`config.mk`:
```
export PLATFORM = ihp-sg13g2
export DESIGN_NAME = reg_bank_arbiter
export DESIGN_NICKNAME = d
export VERILOG_FILES = /design/src/rtl/reg_bank_pkg.sv /design/src/rtl/reg_word.sv /design/src/rtl/reg_bank_arbiter.sv
export SDC_FILE = /design/constraint.sdc
export NUM_CORES = 1
export LEC_CHECK = 0
export BUFFER_PORTS_ARGS = -buffer_cell sg13g2_buf_4
export CAP_MARGIN = 40
export CORE_UTILIZATION = 40
export CTS_CLUSTER_DIAMETER = 80
export DETAILED_ROUTE_END_ITERATION = 8
export SLEW_MARGIN = 5
export SYNTH_ARGS = -nofsm -noshare
export SYNTH_HDL_FRONTEND = slang
export SYNTH_SLANG_ARGS = --single-unit
```
`constraint.sdc`:
```
create_clock -name clk -period 1.8 [get_ports clk]
set_clock_uncertainty 0.2 [all_clocks]
set_input_delay 0 -clock clk [delete_from_list [all_inputs] [get_ports clk]]
set_output_delay 0 -clock clk [all_outputs]
set_load 0.01 [all_outputs]
```
`src/rtl/reg_bank_pkg.sv`:
```
`default_nettype none
// ============================================================================
// Module  : reg_bank_pkg
// Purpose : Shared constants for the arbitrated register bank: FSM state
//           encoding and the default bank geometry.
// Ports   : none (package)
// Revision: 1.0 - initial release
// ============================================================================
package reg_bank_pkg;

  localparam int DEF_WIDTH = 8;  // data bits per bank word
  localparam int DEF_AW    = 3;  // address bits; depth = 2**AW

  localparam logic [1:0] ST_IDLE   = 2'd0;
  localparam logic [1:0] ST_ACCESS = 2'd1;
  localparam logic [1:0] ST_DONE   = 2'd2;

endpackage
`default_nettype wire

```
`src/rtl/reg_word.sv`:
```
`default_nettype none
// ============================================================================
// Module  : reg_word
// Purpose : One storage word of the register bank: WIDTH-bit register with a
//           synchronous load enable and an asynchronous active-low clear.
// Ports   : clk     - rising-edge clock
//           clear_n - asynchronous active-low clear (word -> 0)
//           load    - load d into the word at the next rising edge
//           d       - write data
//           q       - stored word
// Revision: 1.0 - initial release
// ============================================================================
module reg_word
  import reg_bank_pkg::*;
#(
  parameter int WIDTH = DEF_WIDTH
) (
  input  logic             clk,
  input  logic             clear_n,
  input  logic             load,
  input  logic [WIDTH-1:0] d,
  output logic [WIDTH-1:0] q
);

  always_ff @(posedge clk or negedge clear_n) begin
    if (!clear_n) begin
      q <= '0;
    end else if (load) begin
      q <= d;
    end
  end

endmodule
`default_nettype wire

```
`src/rtl/reg_bank_arbiter.sv`:
```
`default_nettype none
// ============================================================================
// Module  : reg_bank_arbiter
// Purpose : Owns a 2**AW x WIDTH register bank and serialises single read or
//           write transactions from two requesters with a round-robin
//           arbiter. One transaction occupies IDLE -> ACCESS -> DONE.
// Ports   : clk                 - rising-edge clock
//           reset               - asynchronous active-low reset (clears bank)
//           req0/we0/addr0/wdata0 - requester 0 request and its fields
//           gnt0/done0          - requester 0 accept / complete pulses
//           req1/we1/addr1/wdata1 - requester 1 request and its fields
//           gnt1/done1          - requester 1 accept / complete pulses
//           rdata               - read result, valid with done0/done1
// Revision: 1.0 - initial release
// ============================================================================
module reg_bank_arbiter
  import reg_bank_pkg::*;
#(
  parameter int WIDTH = DEF_WIDTH,
  parameter int AW    = DEF_AW
) (
  input  logic             clk,
  input  logic             reset,
  input  logic             req0,
  input  logic             we0,
  input  logic [AW-1:0]    addr0,
  input  logic [WIDTH-1:0] wdata0,
  output logic             gnt0,
  output logic             done0,
  input  logic             req1,
  input  logic             we1,
  input  logic [AW-1:0]    addr1,
  input  logic [WIDTH-1:0] wdata1,
  output logic             gnt1,
  output logic             done1,
  output logic [WIDTH-1:0] rdata
);

  localparam int DEPTH = 1 << AW;

  logic [1:0]       state;
  logic             owner;      // requester currently being served
  logic             last;       // requester served most recently
  logic             lat_we;
  logic [AW-1:0]    lat_addr;
  logic [WIDTH-1:0] lat_wdata;

  logic [WIDTH-1:0] word_q [DEPTH];
  logic             write_en;
  logic             pick1;

  // Requester 1 wins when alone, or on a tie when requester 0 went last.
  assign pick1    = req1 && (!req0 || !last);
  assign write_en = (state == ST_ACCESS) && lat_we;

  for (genvar i = 0; i < DEPTH; i++) begin : g_word
    reg_word #(
      .WIDTH (WIDTH)
    ) u_word (
      .clk     (clk),
      .clear_n (reset),
      .load    (write_en && (lat_addr == AW'(i))),
      .d       (lat_wdata),
      .q       (word_q[i])
    );
  end

  always_ff @(posedge clk or negedge reset) begin
    if (!reset) begin
      state     <= ST_IDLE;
      owner     <= 1'b0;
      last      <= 1'b1;   // makes requester 0 win the first tie
      lat_we    <= 1'b0;
      lat_addr  <= '0;
      lat_wdata <= '0;
      gnt0      <= 1'b0;
      gnt1      <= 1'b0;
      done0     <= 1'b0;
      done1     <= 1'b0;
      rdata     <= '0;
    end else begin
      // gnt/done are single-cycle pulses
      gnt0  <= 1'b0;
      gnt1  <= 1'b0;
      done0 <= 1'b0;
      done1 <= 1'b0;
      case (state)
        ST_IDLE: begin
          if (req0 || req1) begin
            owner     <= pick1;
            lat_we    <= pick1 ? we1    : we0;
            lat_addr  <= pick1 ? addr1  : addr0;
            lat_wdata <= pick1 ? wdata1 : wdata0;
            gnt0      <= !pick1;
            gnt1      <= pick1;
            state     <= ST_ACCESS;
          end
        end
        ST_ACCESS: begin
          // The bank word itself loads via write_en; reads update rdata.
          if (!lat_we) begin
            rdata <= word_q[lat_addr];
          end
          last  <= owner;
          done0 <= !owner;
          done1 <= owner;
          state <= ST_DONE;
        end
        ST_DONE: begin
          state <= ST_IDLE;
        end
        default: begin
          state <= ST_IDLE;
        end
      endcase
    end
  end

endmodule
`default_nettype wire

```
==> impl_metrics.py, run 1 <==
metrics = {
    "layout": {
        "nets": 459,
        "multi_input_area_um2": 3000,
        "fin_cells": 433,
        "areaGrowthSynthToFinish_pct": 26.7,
        "regArea_um2": 4510,
        "antennaDiodeCount": 0,
        "drive_gt1_frac": 0.166,
        "fillers": 983,
    },
    "yosys": {
        "yosys.area.top_type_share": 0.581,
        "synth_fp_nets": 334,
        "synth_top_flop_cell": "dfrbpq_1",
        "synth_cell_type_count": 22,
        "ys_seq_elements": 92,
        "synth.most_common_cell": "mux2_1",
        "synthTopCellsByCount": "104 x mux2_1, 92 x dfrbpq_1, 24 x nand4_1",
        "synth-simple-area-share": 0.0886,
        "synthesis.instances": 306,
        "synth.yosys.warnings": 1,
        "syn_avg_cell_area_um2": 25.4,
        "synth_xor_area_frac": 0,
        "synth.area.mux_share": 0.282,
        "synth_comb_area_leader": "multiplexers",
        "yosys-top-cells-area": "dfrbpq_1 58%, mux2_1 24%, mux4_1 3.9%",
        "synth_largest_area_cell": "dfrbpq_1",
        "seq_area_frac_synth": 0.581,
        "netlist_area_um2": 7760,
        "synth_compound_area_frac": 0.0152,
    },
    "timing": {
        "finalCriticalPeriod_ps": 1680,
        "drv_fanout": 1,
        "setup_ws_ps": 121,
        "rsz0062_at_grt": "no",
        "drv_slew": 0,
        "fin_crit_sh": 0.933,
        "tightest_slew_ps": 311,
        "max_freq_mhz": 596,
        "setup_tns_ps": 0,
        "max-slew-margin-rel": 0.876,
        "hold_viol_final": 0,
        "finalSetupViolCount": 0,
    },
    "power": {
        "power_density_nw_per_um2": 815,
        "p_leak_nw": 646,
        "peakVddDrop_v": 0.00658,
        "p_total_w": 0.00802,
    },
    "floorplanning": {
        "ios": 40,
        "chipHeight_um": 174,
        "num_rows": 36,
        "die-area_um2": 30400,
        "design.core.area_um2": 18900,
        "initial_core_util": 0.411,
        "die_w_um": 174,
        "well_tap_count": 0,
    },
    "clock_tree": {
        "htreeDepth": 4,
        "clock_path_buffers": 2,
        "post_cts.repair.setup_buffers": 0,
        "cts-root-buf": "buf_8",
        "post_cts_resized": 0,
        "clock_sinks": 92,
        "cts_tree": "built",
        "cts_hold_buf": 33,
        "clkTransAtPathRegs_ps": 30,
        "clk_latency_ps": 290,
        "cts_buffers": 17,
    },
    "job": {
        "max_cap_violations": 0,
    },
    "place": {
        "portBuffers": 39,
        "place_congestion": 0.589,
        "placed_cells": 379,
        "hpwl_um": 9720,
        "place_ws_ps": 300,
    },
    "worst_hold_path": {
        "hp-class": "input pin to flip-flop",
        "hold_start": "addr0[0]",
    },
    "global_routing": {
        "grt_pass1_vias": 3221,
        "overflow": 0,
        "grt_max_degree": 17,
        "grt_antenna_before_repair": 0,
        "grt_pass1_wl_um": 21900,
        "grt_usage": 0.0643,
    },
    "detailed_routing": {
        "antenna_left": 0,
        "vias_per_cell": 6.55,
        "routed_wl_um": 13500,
        "drt_first_pass_iters": 4,
        "drcViolationCount": 0,
        "drtIter0Drc": 174,
        "wl_per_cell_um": 31.2,
        "vias": 2834,
    },
    "setup_path": {
        "path_class": "flip-flop to flip-flop",
        "endpoint_kind": "flip-flop",
        "arrival_ps": 1650,
        "rrSetupSlack_ps": 120,
        "required_ps": 1770,
        "worstPathMaxFanout": 6,
        "startpoint": "state[0]$_DFFE_PN0P_",
        "r2r_start": "state[0]$_DFFE_PN0P_",
        "start_kind": "flip-flop",
    },
    "run_status": {
        "violations": "max-fanout violations",
        "status": "complete, but fails checks",
    },
}
[kinds of logic after synthesis]
family	after synthesis
mux	112
compound gates	13
flops	92
buf+inv	26
simple gates	63
[worst paths after layout]
path / endpoint / depth (start not counted)
worst max-delay path: lat_addr[2]$_DFFE_PN0P_ / 5
worst min-delay path: lat_addr[0]$_DFFE_PN0P_ / 4
worst max register to register: lat_addr[2]$_DFFE_PN0P_ / 5
worst min register to register: done0$_DFF_PN0_ / 1
max in group asynchronous: g_word[7].u_word.q[0]$_DFFE_PN0P_ / 4
min in group asynchronous: lat_addr[0]$_DFFE_PN0P_ / 3
[final cells by class]
type,instances,share of cell area
timing repair buffer,131,0.158
multi-input combinational,188,0.305
clock inverter,4,0.00221
inverter,1,0.00111
sequential,92,0.458
clock buffer,17,0.0762
[registers in the layout, indices dropped and copies added, names as in the netlist]
| register | cells |
|---|---|
| done1 | 1 |
| lat_we | 1 |
| gnt1 | 1 |
| lat_addr | 3 |
| lat_wdata | 8 |
| last | 1 |
| owner | 1 |
| gnt0 | 1 |
| done0 | 1 |
| state | 2 |
| g_word.u_word.q | 64 |
| rdata | 8 |
[worst max-delay path, stage by stage (launching register included)]
cell           delay, ps
dfrbpq_1             190
nor2_1               200
nand4_1              150
dlygate4sd3_1        400
nand3_1               50
dlygate4sd3_1        380
[power breakdown]
group / switching (W) / internal, W
Clock: 0.000607 / 0.00133
Combinational: 0.000812 / 0.00126
Sequential: 0.000270 / 0.00374
[cells in the final DEF, fill, tap and decap left out, types with 2 or more instances in the layout]
cell type / count
and3_1: 2
buf_1: 53
buf_16: 16
buf_2: 5
buf_4: 40
dfrbpq_1: 92
dlygate4sd3_1: 33
inv_1: 4
mux2_1: 104
mux4_1: 8
nand2_1: 2
nand2b_1: 3
nand3_1: 12
nand4_1: 24
nor2_1: 5
nor2b_1: 3
nor3_2: 6
nor4_2: 2
o21ai_1: 13
[metal layers]
layer   track usage  routed length, µm
Metal2        0.158               6950
Metal5            0                  0
Metal3        0.105               6240
Metal4            0                304
[through the flow]
| stage | utilization | hold slack (ps) | cell area [µm²] |
|---|---|---|---|
| 3_3_place_gp | 0.452 | 2.12 | 8530 |
| 5_1_grt | 0.521 | 83.5 | 9840 |
| 6_report | 0.521 | 91.2 | 9840 |
| 2_1_floorplan | - | -103 | 7760 |
| 4_1_cts | 0.521 | 75.0 | 9840 |
| 3_5_place_dp | 0.452 | -1.31 | 8530 |
No activity file was read; power rests on OpenSTA's default activity.
==> inputs of run 2 (changes only) <==
--- a/config.mk
+++ b/config.mk
@@ -5,6 +5,7 @@
 export SDC_FILE = /design/constraint.sdc
 export NUM_CORES = 1
 export LEC_CHECK = 0
+export ABC_AREA = 1
 export BUFFER_PORTS_ARGS = -buffer_cell sg13g2_buf_4
 export CAP_MARGIN = 40
 export CORE_UTILIZATION = 40
==> constraint.sdc (replaced) <==
create_clock -name clk -period 1.8 [get_ports clk]
set_clock_uncertainty 0.2 [all_clocks]
set_input_delay 0.27 -clock clk [delete_from_list [all_inputs] [get_ports clk]]
set_output_delay 0.27 -clock clk [all_outputs]
set_load 0.01 [all_outputs]
==> run 2 against run 1 <==
Clock power shrank 40%. Hold slack worse by 23 ps. First-iteration DRC count down 1.1%. Fmax grew 2.0%. Count of clock-buffer cells in the layout unchanged. Synthesized cell count grew 50%. The run still ends with max-fanout violations unresolved. Sequential power about the same. Total power down 13%. Sequential share of layout area up 3.8 points. Worst setup slack improved by 34 ps. Area after synthesis shrank 2.2%.
==> impl_metrics.py, run 2 <==
metrics = {
    "power": {
        "p_leak_nw": 656,
        "peakVddDrop_v": 0.0106,
        "power_density_nw_per_um2": 766,
    },
    "setup_path": {
        "slowest_delay_ps": 370,
        "endpoint_kind": "flip-flop",
        "critPathTopFamily": "buffers and inverters",
        "path_cells": "nor2_1, o21ai_1, buf_1, nor2b_1, buf_1, nand2_1, nand3_1, dlygate4sd3_1",
        "path_class": "flip-flop to flip-flop",
        "cpMostUsedCell": "buf_1",
        "required_ps": 1820,
        "slowest_stage": "dlygate4sd3_1",
        "worstPathMaxFanout": 8,
        "arrival_ps": 1660,
        "worst-path-buf-inv": 3,
        "start_kind": "flip-flop",
    },
    "layout": {
        "antennaDiodeCount": 0,
        "regArea_um2": 4510,
        "largestRegisters": "g_word.u_word.q x64, lat_wdata x8, rdata x8",
        "mostFrequentLayoutCell": "nand2_1",
        "top_register": "g_word.u_word.q",
        "layout_common_cells": "135 x nand2_1, 92 x dfrbpq_1, 70 x o21ai_1, 45 x buf_1, 40 x buf_4",
        "areaGrowthSynthToFinish_pct": 19.7,
        "nets": 597,
        "fillers": 1085,
        "multi_input_area_um2": 2720,
        "drive_gt1_frac": 0.135,
        "largest_reg_flops": 64,
    },
    "job": {
        "max_cap_violations": 0,
    },
    "detailed_routing": {
        "wl_metal4_um": 304,
        "route.metal3.wl_um": 6230,
        "wl_metal2_um": 7830,
        "drtIter0Drc": 172,
        "vias": 3399,
        "antenna_left": 0,
        "drcViolationCount": 0,
        "wl_per_cell_um": 25.2,
        "drt_first_pass_iters": 4,
        "vias_per_cell": 5.95,
        "routed_wl_um": 14400,
    },
    "yosys": {
        "synth_fp_nets": 486,
        "synth_top_flop_cell": "dfrbpq_1",
        "synthesis.instances": 458,
        "ys_seq_elements": 92,
        "seq_area_frac_synth": 0.594,
        "netlist_area_um2": 7590,
        "yosys.area.top_type_share": 0.594,
        "synth_largest_area_cell": "dfrbpq_1",
        "synth_cell_type_count": 19,
        "synth.most_common_cell": "nand2_1",
        "synthTopCellsByCount": "135 x nand2_1, 92 x dfrbpq_1, 70 x o21ai_1",
        "yosys-top-cells-area": "dfrbpq_1 59%, nand2_1 13%, o21ai_1 8.4%",
        "synth.yosys.warnings": 1,
        "syn_avg_cell_area_um2": 16.6,
    },
    "timing": {
        "setup_ws_ps": 155,
        "drv_slew": 0,
        "max-slew-margin-rel": 0.882,
        "fin_crit_sh": 0.914,
        "tightest_slew_ps": 296,
        "rsz0062_at_grt": "no",
        "drv_fanout": 1,
        "finalSetupViolCount": 0,
        "finalCriticalPeriod_ps": 1650,
        "setup_tns_ps": 0,
        "max_freq_mhz": 608,
        "hold_viol_final": 0,
    },
    "clock_tree": {
        "cts_tree": "built",
        "clkTransAtPathRegs_ps": 40,
        "htreeDepth": 4,
        "clock_path_buffers": 2,
        "post_cts.repair.setup_buffers": 0,
        "cts-root-buf": "buf_4",
        "cts_buffers": 17,
        "clk_latency_ps": 340,
        "clock_sinks": 92,
    },
    "global_routing": {
        "grt_antenna_before_repair": 0,
        "grt_pass1_vias": 3578,
        "overflow": 0,
        "grt_max_degree": 17,
        "grt_usage": 0.0700,
        "grt_pass1_wl_um": 23200,
    },
    "floorplanning": {
        "ios": 40,
        "die_w_um": 173,
        "die-area_um2": 29900,
        "well_tap_count": 0,
        "design.core.area_um2": 18700,
        "num_rows": 36,
        "initial_core_util": 0.406,
        "chipHeight_um": 173,
    },
    "place": {
        "hpwl_um": 10900,
        "portBuffers": 39,
        "place_ws_ps": 411,
        "place_congestion": 0.525,
    },
    "run_status": {
        "status": "complete, but fails checks",
        "violations": "max-fanout violations",
    },
    "worst_hold_path": {
        "hp-class": "flip-flop to flip-flop",
    },
}
run 2: changes by cell type after synthesis, sizes merged, moves of 4 or more:
cell    before  now
buf         25   18
nor2b        3   37
nand2b       4    0
inv          1   24
a22oi        0   12
mux2       104    0
nand3       12   27
o21ai       13   70
nand4       24    0
nand2        2  146
nor2         5   23
mux4         8    0
run 2: cell type report:
class,count,share of cell area
flip-flops and latches,92,0.496
multi-input cells,324,0.299
repair buffers,110,0.144
clock buffers,17,0.0431
inverters,24,0.0154
clock inverters,4,0.00240
run 2: stage by stage:
step | total power [W] | instance area, µm² | cells | hold slack (ps) | util
6_report | 0.00696 | 9090 | 571 | 68.0 | 0.487
5_1_grt | 0.00734 | 9090 | 571 | 85.6 | 0.487
4_1_cts | 0.00699 | 9090 | 571 | 57.5 | 0.487
3_5_place_dp | 0.00560 | 8270 | 525 | 66.4 | 0.443
3_3_place_gp | 0.00557 | 8270 | 525 | 66.8 | 0.443
2_1_floorplan | 0.00503 | 7590 | 458 | 41.4 | -
run 2: metal layers:
metal,global-route usage,share of wire,vias up
Metal5,0,0,-
Metal2,0.176,0.54,1560
Metal3,0.110,0.43,45
Metal1,-,-,1794
Metal4,0.00138,0.021,0
run 2: report_power, final:
| part | switching (W) | total [W] | internal, W |
|---|---|---|---|
| logic | 0.000997 | 0.00180 | 0.000799 |
| clock network | 0.000496 | 0.00117 | 0.000677 |
| registers | 0.000259 | 0.00399 | 0.00373 |
run 2: cells by family (layout without fill, tap and decap cells):
kind of cell / after synthesis / after routing / share of synthesized area
and+or+nand+nor: 239 / 239 / 0.253
buffers and inverters: 42 / 155 / 0.0483
DFF: 92 / 92 / 0.594
AOI/OAI and AO/OA: 85 / 85 / 0.105
run 2: worst paths after layout:
| kind | from | slack (ps) | end | cells past startpoint |
|---|---|---|---|---|
| min in group asynchronous | reset | 320 | g_word[0].u_word.q[1]$_DFFE_PN0P_ | 2 |
| worst min-delay path | owner$_DFFE_PN0P_ | 70 | done0$_DFF_PN0_ | 1 |
| worst min register to register | owner$_DFFE_PN0P_ | 70 | done0$_DFF_PN0_ | 1 |
| worst max-delay path | state[0]$_DFFE_PN0P_ | 150 | lat_addr[0]$_DFFE_PN0P_ | 8 |
| worst max register to register | state[0]$_DFFE_PN0P_ | 150 | lat_addr[0]$_DFFE_PN0P_ | 8 |
| max in group asynchronous | reset | 600 | lat_wdata[6]$_DFFE_PN0P_ | 4 |
run 2: what timing repair did:
action	in CTS	in global routing
hold endpoints to repair	14	0
gates resized for setup	0	0
hold buffers	25	0
==> inputs of run 3 (changes only) <==
--- a/config.mk
+++ b/config.mk
@@ -5,7 +5,6 @@
 export SDC_FILE = /design/constraint.sdc
 export NUM_CORES = 1
 export LEC_CHECK = 0
-export ABC_AREA = 1
 export BUFFER_PORTS_ARGS = -buffer_cell sg13g2_buf_4
 export CAP_MARGIN = 40
 export CORE_UTILIZATION = 40
==> run 3 against run 2 <==
Fmax is 3.2% lower. First-iteration DRC count fell by 12%. Die area grew 1.8%. Wire length shrank 7.8%. The run still ends with max-fanout violations unresolved. Utilization rose by 3.0 points. Worst setup slack got worse by 54 ps. Total power is 16% higher. Critical path depth stayed put. Register-to-register slack better by 110 ps. Sequential share of layout area down 3.4 points.
==> impl_metrics.py, run 3 (synthesis results as in run 1) <==
metrics = {
    "layout": {
        "areaGrowthSynthToFinish_pct": 25.7,
        "largest_reg_flops": 64,
        "nets": 457,
        "multi_input_area_um2": 3000,
        "final_area_um2": 9760,
        "fillers": 973,
        "largestRegisters": "g_word.u_word.q x64, lat_wdata x8, rdata x8",
        "mostFrequentLayoutCell": "mux2_1",
        "layout_common_cells": "104 x mux2_1, 92 x dfrbpq_1, 57 x buf_1, 40 x buf_4, 26 x dlygate4sd3_1",
        "regArea_um2": 4510,
        "top_register": "g_word.u_word.q",
        "antennaDiodeCount": 0,
        "drive_gt1_frac": 0.169,
    },
    "timing": {
        "max_freq_mhz": 589,
        "fin_crit_sh": 0.944,
        "rsz0062_at_grt": "no",
        "max-slew-margin-rel": 0.872,
        "hold_viol_final": 0,
        "setup_tns_ps": 0,
        "finalCriticalPeriod_ps": 1700,
        "tightest_slew_ps": 322,
        "drv_slew": 0,
        "finalSetupViolCount": 0,
        "drv_fanout": 1,
    },
    "detailed_routing": {
        "wl_metal2_um": 6470,
        "route.metal3.wl_um": 6670,
        "wl_per_cell_um": 30.7,
        "vias": 2777,
        "routed_wl_um": 13200,
        "antenna_left": 0,
        "drcViolationCount": 0,
        "drt_first_pass_iters": 4,
        "drtIter0Drc": 152,
        "vias_per_cell": 6.44,
        "wl_metal4_um": 104,
    },
    "floorplanning": {
        "num_rows": 36,
        "well_tap_count": 0,
        "initial_core_util": 0.411,
        "ios": 40,
        "chipHeight_um": 174,
        "die-area_um2": 30400,
        "die_w_um": 174,
        "design.core.area_um2": 18900,
    },
    "run_status": {
        "violations": "max-fanout violations",
        "status": "complete, but fails checks",
    },
    "setup_path": {
        "required_ps": 1770,
        "r2r_start": "state[0]$_DFFE_PN0P_",
        "path_class": "input pin to flip-flop",
        "start_kind": "input pin",
        "worstPathMaxFanout": 8,
        "endpoint_kind": "flip-flop",
        "startpoint": "req1",
        "rrSetupSlack_ps": 260,
        "arrival_ps": 1670,
    },
    "clock_tree": {
        "cts-root-buf": "buf_8",
        "clk_latency_ps": 290,
        "cts_tree": "built",
        "htreeDepth": 4,
        "cts_buffers": 17,
        "post_cts.repair.setup_buffers": 0,
        "clock_path_buffers": 2,
        "clock_sinks": 92,
        "clkTransAtPathRegs_ps": 30,
    },
    "place": {
        "post_dp_cell_area_um2": 8560,
        "hpwl_um": 9820,
        "portBuffers": 39,
        "place_congestion": 0.569,
    },
    "global_routing": {
        "grt_antenna_before_repair": 0,
        "grt_max_degree": 17,
        "grt_pass1_vias": 3189,
        "grt_usage": 0.0623,
        "grt_pass1_wl_um": 21400,
        "overflow": 0,
    },
    "worst_hold_path": {
        "hold_start": "owner$_DFFE_PN0P_",
        "hp-class": "flip-flop to flip-flop",
    },
    "power": {
        "p_leak_nw": 654,
        "power_density_nw_per_um2": 824,
        "peakVddDrop_v": 0.0150,
    },
    "job": {
        "max_cap_violations": 0,
    },
}
==> run 3: cell types whose count changed in the layout (fill, tap and decap cells not counted), sizes merged, moves of 4 or more <==
cell | before | now
mux2 | 0 | 104
nand2b | 0 | 4
buf | 102 | 120
nand4 | 0 | 24
nor2b | 37 | 3
inv | 28 | 5
mux4 | 0 | 8
nand3 | 27 | 12
a22oi | 12 | 0
o21ai | 70 | 13
nor2 | 23 | 5
nand2 | 146 | 2
==> run 3: final timing paths <==
check	end	cells after the start
worst max-delay path	lat_wdata[5]$_DFFE_PN0P_	8
worst min-delay path	done0$_DFF_PN0_	1
worst max register to register	lat_wdata[5]$_DFFE_PN0P_	5
worst min register to register	done0$_DFF_PN0_	1
max in group asynchronous	g_word[0].u_word.q[5]$_DFFE_PN0P_	4
min in group asynchronous	g_word[1].u_word.q[1]$_DFFE_PN0P_	2
==> run 3: repair_timing <==
action / 4_1_cts / 5_1_grt
hold endpoints to repair: 15 / 0
gates resized for setup: 0 / 0
hold buffers: 26 / 0
==> run 3: report_power, final <==
part | switching [W] | internal [W]
clock network | 0.000605 | 0.00133
logic | 0.000825 | 0.00129
registers | 0.000256 | 0.00374
==> run 3: per-layer routing <==
layer | vias to the layer above | part of all wire | GRT usage
Metal4 | 2 | 0.0079 | 0
Metal2 | 1291 | 0.49 | 0.139
Metal5 | - | 0.000076 | 0
Metal3 | 20 | 0.50 | 0.113
Metal1 | 1464 | - | -
==> run 3: through the flow <==
step,util,cells,total power [W],hold slack [ps],setup slack [ps]
after detailed placement,0.454,384,0.00594,58.5,289
final,0.517,431,0.00805,60.3,101
after global routing,0.517,431,0.00839,80.0,21.9
after floorplan,-,306,0.00541,39.0,540
after CTS,0.517,431,0.00809,66.6,127
after global placement,0.454,384,0.00591,58.1,331
==> run 3: cell type report <==
| cell class | count | area share |
|---|---|---|
| sequential | 92 | 0.462 |
| multi-input combinational | 188 | 0.307 |
| clock inverter | 4 | 0.00223 |
| clock buffer | 17 | 0.0768 |
| inverter | 1 | 0.00112 |
| timing repair buffer | 129 | 0.151 |
==> run 3: worst max-delay path, cell delays in order <==
cell and delay (ps):
dlygate4sd3_1 350, buf_4 100, buf_1 130, nor2_1 60
buf_1 140, o21ai_1 140, nand3_1 90, dlygate4sd3_1 390
